===== src/rtl/rr_grant_arbiter_if.sv =====
// Request/grant bundle between a group of requesters and rr_grant_arbiter.
interface rr_grant_arbiter_if #(
    parameter int unsigned NUM_REQUESTERS = 4
);
    logic [NUM_REQUESTERS-1:0] request;
    logic                      grant_done;
    logic [NUM_REQUESTERS-1:0] grant_oh;
    logic                      grant_valid;

    modport master (
        output request,
        output grant_done,
        input  grant_oh,
        input  grant_valid
    );

    modport slave (
        input  request,
        input  grant_done,
        output grant_oh,
        output grant_valid
    );
endinterface


===== src/rtl/rr_grant_arbiter.sv =====
// Registered round-robin arbiter: a one-hot grant stays locked to its owner
// until grant_done, then re-arbitrates back-to-back with the owner masked once.
module rr_grant_arbiter #(
    parameter int unsigned NUM_REQUESTERS = 4
) (
    input  logic              clk,
    input  logic              reset_n,
    rr_grant_arbiter_if.slave bus
);
    localparam int unsigned PTR_W = (NUM_REQUESTERS > 1) ? $clog2(NUM_REQUESTERS) : 1;
    localparam logic [PTR_W-1:0] LAST = PTR_W'(NUM_REQUESTERS - 1);

    typedef enum logic {
        IDLE,
        LOCKED
    } state_t;

    state_t                    state;
    state_t                    state_next;
    logic [NUM_REQUESTERS-1:0] grant;
    logic [NUM_REQUESTERS-1:0] grant_next;
    logic [PTR_W-1:0]          ptr;
    logic [PTR_W-1:0]          ptr_next;
    logic [PTR_W-1:0]          owner;
    logic [PTR_W-1:0]          owner_wrap;

    // Two passes (bits at/above start, then any bit) give the wrapped scan
    // without computed indices.
    function automatic logic [NUM_REQUESTERS-1:0] pick(
        input logic [NUM_REQUESTERS-1:0] req,
        input logic [PTR_W-1:0]          start
    );
        logic [NUM_REQUESTERS-1:0] onehot;
        logic                      found;
        onehot = '0;
        found  = 1'b0;
        for (int unsigned j = 0; j < NUM_REQUESTERS; j++) begin
            if (!found && req[j] && (j >= 32'(start))) begin
                onehot[j] = 1'b1;
                found     = 1'b1;
            end
        end
        for (int unsigned j = 0; j < NUM_REQUESTERS; j++) begin
            if (!found && req[j]) begin
                onehot[j] = 1'b1;
                found     = 1'b1;
            end
        end
        return onehot;
    endfunction

    always_comb begin
        owner = '0;
        for (int unsigned j = 0; j < NUM_REQUESTERS; j++) begin
            if (grant[j]) begin
                owner = owner | j[PTR_W-1:0];
            end
        end
    end

    assign owner_wrap = (owner == LAST) ? '0 : owner + 1'b1;

    always_comb begin
        state_next = state;
        grant_next = grant;
        ptr_next   = ptr;
        case (state)
            IDLE: begin
                if (|bus.request) begin
                    grant_next = pick(bus.request, ptr);
                    state_next = LOCKED;
                end
            end
            LOCKED: begin
                if (bus.grant_done) begin
                    ptr_next   = owner_wrap;
                    grant_next = pick(bus.request & ~grant, owner_wrap);
                    state_next = (|grant_next) ? LOCKED : IDLE;
                end
            end
            default: begin
                state_next = IDLE;
                grant_next = '0;
            end
        endcase
    end

    always_ff @(posedge clk or negedge reset_n) begin
        if (!reset_n) begin
            state <= IDLE;
            grant <= '0;
            ptr   <= '0;
        end else begin
            state <= state_next;
            grant <= grant_next;
            ptr   <= ptr_next;
        end
    end

    assign bus.grant_oh    = grant;
    assign bus.grant_valid = (state == LOCKED);
endmodule

===== src/flat_wrapper.sv =====
// flat-port wrapper written by rule: the top's interface ports become plain ports
module rr_grant_arbiter_flat 
#(
    parameter int unsigned NUM_REQUESTERS = 4
)
  (clk, reset_n, bus_request, bus_grant_done, bus_grant_oh, bus_grant_valid);
  rr_grant_arbiter_if #(.NUM_REQUESTERS(NUM_REQUESTERS)) bus_i ();
  input  logic clk;
  input  logic reset_n;
  input wire logic [$bits(bus_i.request)-1:0] bus_request;
  input wire logic [$bits(bus_i.grant_done)-1:0] bus_grant_done;
  output wire logic [$bits(bus_i.grant_oh)-1:0] bus_grant_oh;
  output wire logic [$bits(bus_i.grant_valid)-1:0] bus_grant_valid;
  assign bus_i.request = bus_request;
  assign bus_i.grant_done = bus_grant_done;
  assign bus_grant_oh = bus_i.grant_oh;
  assign bus_grant_valid = bus_i.grant_valid;
  rr_grant_arbiter #(.NUM_REQUESTERS(NUM_REQUESTERS)) u_core (.clk(clk), .reset_n(reset_n), .bus(bus_i));
endmodule

===== config.mk =====
export PLATFORM = asap7
export DESIGN_NAME = rr_grant_arbiter_flat
export DESIGN_NICKNAME = d
export VERILOG_FILES = /design/src/rtl/rr_grant_arbiter_if.sv /design/src/rtl/rr_grant_arbiter.sv /design/src/flat_wrapper.sv
export SDC_FILE = /design/constraint.sdc
export NUM_CORES = 1
export LEC_CHECK = 0
export BUFFER_PORTS_ARGS = -buffer_cell BUFx2_ASAP7_75t_R
export CAP_MARGIN = 20
export CORE_UTILIZATION = 52
export CORNER = BC
export CTS_BUF_LIST = BUFx4_ASAP7_75t_R BUFx8_ASAP7_75t_R
export CTS_CLUSTER_DIAMETER = 5
export CTS_CLUSTER_SIZE = 30
export DETAILED_ROUTE_END_ITERATION = 10
export GPL_TIMING_DRIVEN = 0
export HOLD_SLACK_MARGIN = 10.0
export PLACE_DENSITY = 0.77
export SYNTH_ARGS = -nofsm -noshare
export SYNTH_HDL_FRONTEND = slang
export SYNTH_SLANG_ARGS = --single-unit

===== constraint.sdc =====
# times in ps, capacitances in fF
create_clock -name clk -period 250 [get_ports clk]
set_input_delay 25 -clock clk [delete_from_list [all_inputs] [get_ports clk]]
set_output_delay 25 -clock clk [all_outputs]
set_load 5 [all_outputs]

### After elaboration in Yosys (flattened, before gate mapping)

Cells that the tools add are included.

* flip-flop bits (word level): 7
* output and inout port bits: 5
* logic and storage cells: 129

* add/subtract/negate cells: 1
* magnitude comparators: 6
* equality and inequality tests: 3
* multiplexer cells: 75
* bitwise logic cells: 3
* reductions and logical operators: 38

Operator list (number)
* $mux W1: 68
* $logic_and A1 B1 Y1: 20
* $logic_not A1 Y1: 14
* $ge A1 B2 Y1 const A: 4
* $mux W4: 2
* $pmux W4 S2: 1
* $reduce_or A4 Y1: 2
* $mux W2: 3
* $and A4 B4 Y4: 1
* $ge A2 B2 Y1 const A: 2
* $not A4 Y4: 1
* $reduce_and A2 Y1: 2
* $add A2 B1 Y2 const B: 1
* $eq A2 B2 Y1 const B: 1
* $ne A2 B1 Y1 const B: 1
* $ne A2 B2 Y1 const B: 1
* $pmux W1 S2: 1
* $not A1 Y1: 1

### Logic depth before layout (Yosys ltp)

* word-level depth: 51
* depth in mapped cells: 5
* gate-level depth less buffers: 4

### Worst setup path after synthesis

Ideal clock, no wire load.

* kind: flip-flop to flip-flop
* start: register u_core.ptr[0]
* end: register u_core.grant[2] (netlist: u_core.bus.grant_oh[2])
* arrival: 142.1 ps
* slack: 92.5 ps
* cell stages (with the launch flop): 6
* buffers on the path: 1
* clock period less this slack: 157.5 ps
* cells stage by stage: DFFASRHQNx1 > BUFx6f > OA21x2 > OR5x1 > OA211x2 > OAI22x1

* word-level cells in the longest chain between the ends: 37

RTL lines
* start: declaration: line rr_grant_arbiter.sv:22 `logic [PTR_W-1:0] ptr;`
* start signal: assignment: line rr_grant_arbiter.sv:96 `ptr <= ptr_next;`
* $ge A1 B2 Y1: line rr_grant_arbiter.sv:38 `if (!found && req[j] && (j >= 32'(start))) begin`
* $logic_and A1 B1 Y1: line rr_grant_arbiter.sv:38
* $mux W1: line rr_grant_arbiter.sv:38
* $mux W1: line rr_grant_arbiter.sv:69 `if (|bus.request) begin`
* $mux W1: line rr_grant_arbiter.sv:67 `case (state)`
* $logic_not A1 Y1: line rr_grant_arbiter.sv:38
* $logic_and A1 B1 Y1 (2 in series): line rr_grant_arbiter.sv:38
* $mux W1: line rr_grant_arbiter.sv:38
* (+20 left out)
* $mux W1: line rr_grant_arbiter.sv:44 `if (!found && req[j]) begin`
* $mux W1: line rr_grant_arbiter.sv:69
* $mux W1: line rr_grant_arbiter.sv:67
* $logic_not A1 Y1: line rr_grant_arbiter.sv:44
* $logic_and A1 B1 Y1: line rr_grant_arbiter.sv:44
* $mux W1 (*): line rr_grant_arbiter.sv:44
* $mux W4 (*): line rr_grant_arbiter.sv:69
* $pmux W4 S2 (*): line rr_grant_arbiter.sv:67
* end signal: assignment: line rr_grant_arbiter.sv:95 `grant <= grant_next;`
* end: declaration: line rr_grant_arbiter.sv:20 `logic [NUM_REQUESTERS-1:0] grant;`

Every way passes the cells marked *; elsewhere a longest branch is shown, timed or not. The select of a mux whose other input is x is not followed.
A chain may end at the register's enable or synchronous reset.

### Worst setup path after layout

Same ends and word-level chain as after synthesis.

==> results.cfg <==
[floorplan]
die_area_sq_um = 41.18
die_w_um = 6.417
chipHeight_um = 6.417
initial_core_util_pct = 53.70
core_area_sq_um = 18.90
io_pins = 12
rows = 16

[routing]
drt-pass1-iter-count = 2
ant_nets = 0
via_per_inst = 6.108
route.detailed.drc = 0
drt_wl_total_um = 178
wire_per_inst_um = 1.369
detail_route.iter0.violations = 27
vias = 794

[grt]
grt_use_total_pct = 5.884
gr-total-overflow = 0
grt_pass1_wl_um = 314
grt_max_degree = 11
grt_pass1_vias = 753

[cts]
tritoncts = done
cts_setup_buffers = 0
holdBufCountCts = 4
clk_latency_ps = 34
ctsLongestPathBuffers = 2
cts_resized = 0
ctsHtreeMaxLevel = 1
clkTransAtPathRegs_ps = 9
cts_buffers = 3
cts_sinks = 7
clock-root-buffer = BUFx4

[pwr]
clock_power_share_pct = 13.9
switching_power_mw = 0.1574
total_power_mw = 0.3798
sequentialPowerShare_pct = 21.9
switching_share_pct = 41.45
power.density_nw_per_um2 = 30430
power.leakage_nw = 6.621
peakVddDrop_uv = 9948
internal-power_mw = 0.2223
comb_power_share_pct = 64.2

[place]
placed_cell_area_sq_um = 11.78
portBuffers = 6
dp_hpwl_um = 137.9
gp_congestion = 0.5092

[outcome]
outcome = finished clean

[synth]
synth_area_leaders = DFFASRHQNx1 (26%), BUFx6f (8.6%), AO21x1 (7.8%)
synth_seq_cells = 7
synth_top_area_share_pct = 26.15
syn_area_sq_um = 10.15
ys_types = 31
synth_area_leader_cell = DFFASRHQNx1
syn_inst = 78
syn_avg_cell_area_sq_um = 0.1301
seq_area_frac_synth_pct = 26.15
ys_warn_count = 1

[worst_setup_path]
worstPathRequired_ps = 271
setup.worst_path.start_class = register
path_class = reg2reg
worstPathMaxFanout = 8
cp.arrival_ps = 184
end_kind = register

[sta]
finalHoldViolations = 0
period_minus_slack_ps = 163.7
worst_pin_slew_ps = 48.71
slew_headroom_pct = 84.78
rsz0062_at_grt = no
fin_crit_sh_pct = 65.48
fin_skew_ps = 0.9122
fmax_ghz = 6.109
tns_ps = 0
setup_viol = 0
maxSlewViolCount = 0

[cells_and_area]
post-route-cell-area_sq_um = 12.48
multi_input_area_sq_um = 5.876
ff_latch_area_sq_um = 2.654
diodes = 0
syn_to_final_growth_pct = 22.98
nNetsFinal = 106
fillCellCount = 116
drive_above_1_share_pct = 41.84

[hold_path]
hold_path.class = in2reg

[flow_run]
drv_cap = 0
[layout by cell type, fill, tap and decap left out]
| master | netlist | final |
|---|---|---|
| BUFx2 | 1 | 11 |
| AO21x1 | 9 | 9 |
| NAND2x1 | 8 | 8 |
| DFFASRHQNx1 | 7 | 7 |
| TIEHIx1 | 1 | 7 |
| INVx1 | 6 | 6 |
| BUFx6f | 6 | 6 |
| AND2x2 | 5 | 5 |
| OAI21x1 | 5 | 5 |
| OA21x2 | 4 | 4 |
| BUFx4 | 0 | 4 |
| AO32x1 | 3 | 3 |
| NOR2x1 | 2 | 2 |
| OA211x2 | 2 | 2 |
| AND3x1 | 2 | 2 |
| BUFx3 | 1 | 1 |
| BUFx10 | 1 | 1 |
| INVx3 | 1 | 1 |
| AOI22x1 | 1 | 1 |
| AND4x1 | 1 | 1 |
| OR4x1 | 1 | 1 |
| NAND2x2 | 1 | 1 |
| OR2x2 | 1 | 1 |
| AOI211x1 | 1 | 1 |
| NOR3x1 | 1 | 1 |
| OA31x2 | 1 | 1 |
| OR3x1 | 1 | 1 |
| OR5x1 | 1 | 1 |
| OAI22x1 | 1 | 1 |
| AO31x2 | 1 | 1 |
| AO222x2 | 1 | 1 |
| AO32x2 | 1 | 1 |
[layout make-up]
type	count	share of cell area [%]
buffer	9	9.930
clock buffer	4	3.271
inverter	7	2.687
multi-input combinational	54	47.08
sequential	7	21.26
tap	32	7.477
tie	7	2.453
timing repair buffer	10	5.841
[path summary, 6_finish.rpt]
path | end | slack [ps] | depth (start not counted) | start
max reg2reg | u_core.bus.grant_oh[2] | 86 | 5 | u_core.ptr[0]
max in group asynchronous | u_core.bus.grant_valid | 218 | 4 | reset_n
min | u_core.bus.grant_oh[2] | 14 | 3 | bus_grant_done
min reg2reg | u_core.bus.grant_oh[2] | 51 | 2 | u_core.bus.grant_oh[2]
min in group asynchronous | u_core.bus.grant_oh[2] | 20 | 4 | reset_n
max | u_core.bus.grant_oh[2] | 86 | 5 | u_core.ptr[0]
[cells in the mapped netlist]
| cell | count |
|---|---|
| BUFx2 | 1 |
| OAI22x1 | 1 |
| AO32x2 | 1 |
| AOI22x1 | 1 |
| BUFx10 | 1 |
| OR5x1 | 1 |
| NOR3x1 | 1 |
| INVx1 | 6 |
| OAI21x1 | 5 |
| AO31x2 | 1 |
| AO222x2 | 1 |
| NAND2x2 | 1 |
| INVx3 | 1 |
| AND3x1 | 2 |
| NOR2x1 | 2 |
| AOI211x1 | 1 |
| AND4x1 | 1 |
| OR2x2 | 1 |
| OA211x2 | 2 |
| OR3x1 | 1 |
| OA31x2 | 1 |
| NAND2x1 | 8 |
| BUFx6f | 6 |
| OR4x1 | 1 |
| BUFx3 | 1 |
| TIEHIx1 | 1 |
| DFFASRHQNx1 | 7 |
| OA21x2 | 4 |
| AO32x1 | 3 |
| AO21x1 | 9 |
| AND2x2 | 5 |
[power groups by stage]
stage | Clock, mW | Combinational (mW) | Sequential [mW]
after floorplan | 0 | 0.212 | 0.0819
after global placement | 0 | 0.241 | 0.0838
after detailed placement | 0 | 0.242 | 0.0840
after CTS | 0.0533 | 0.244 | 0.0833
after global routing | 0.0552 | 0.253 | 0.0844
final | 0.0527 | 0.244 | 0.0833
[cell families after synthesis]
logic type / share of synthesized area (%)
flops: 26.15
compound gates: 35.34
buf+inv: 15.52
simple gates: 22.56
other cells: 0.4310
[per-stage QoR]
stage / setup slack (ps) / utilization, % / hold WS (ps) / cells
5_1_grt: 83.43 / 66.05 / 14.63 / 130
6_report: 86.31 / 66.05 / 14.13 / 130
3_5_place_dp: 88.65 / 62.35 / 30.29 / 122
3_3_place_gp: 89.12 / 62.35 / 30.32 / 122
2_1_floorplan: 92.54 / - / 8.097 / 84
4_1_cts: 87.84 / 66.05 / 13.66 / 130
[worst max-delay path, cell delays in order (launching register included)]
cell and delay, ps:
DFFASRHQNx1 41, BUFx6f 18, OA21x2 20, OR5x1 32, OA211x2 27, OAI22x1 11
[state kept, by name, summed over array words and instances (netlist names)]
| name | count |
|---|---|
| u_core.bus.grant_oh | 4 |
| u_core.bus.grant_valid | 1 |
| u_core.ptr | 2 |
[layer usage]
| metal | vias up | global-route usage, % | wire (um) |
|---|---|---|---|
| M7 | - | 0 | 0 |
| M6 | 0 | 0 | 0 |
| M5 | 0 | 2.070 | 6 |
| M4 | 9 | 2.424 | 21 |
| M3 | 59 | 11.81 | 87 |
| M2 | 418 | 12.42 | 63 |
| M1 | 308 | - | - |
(Power assumes the default switching activity.)
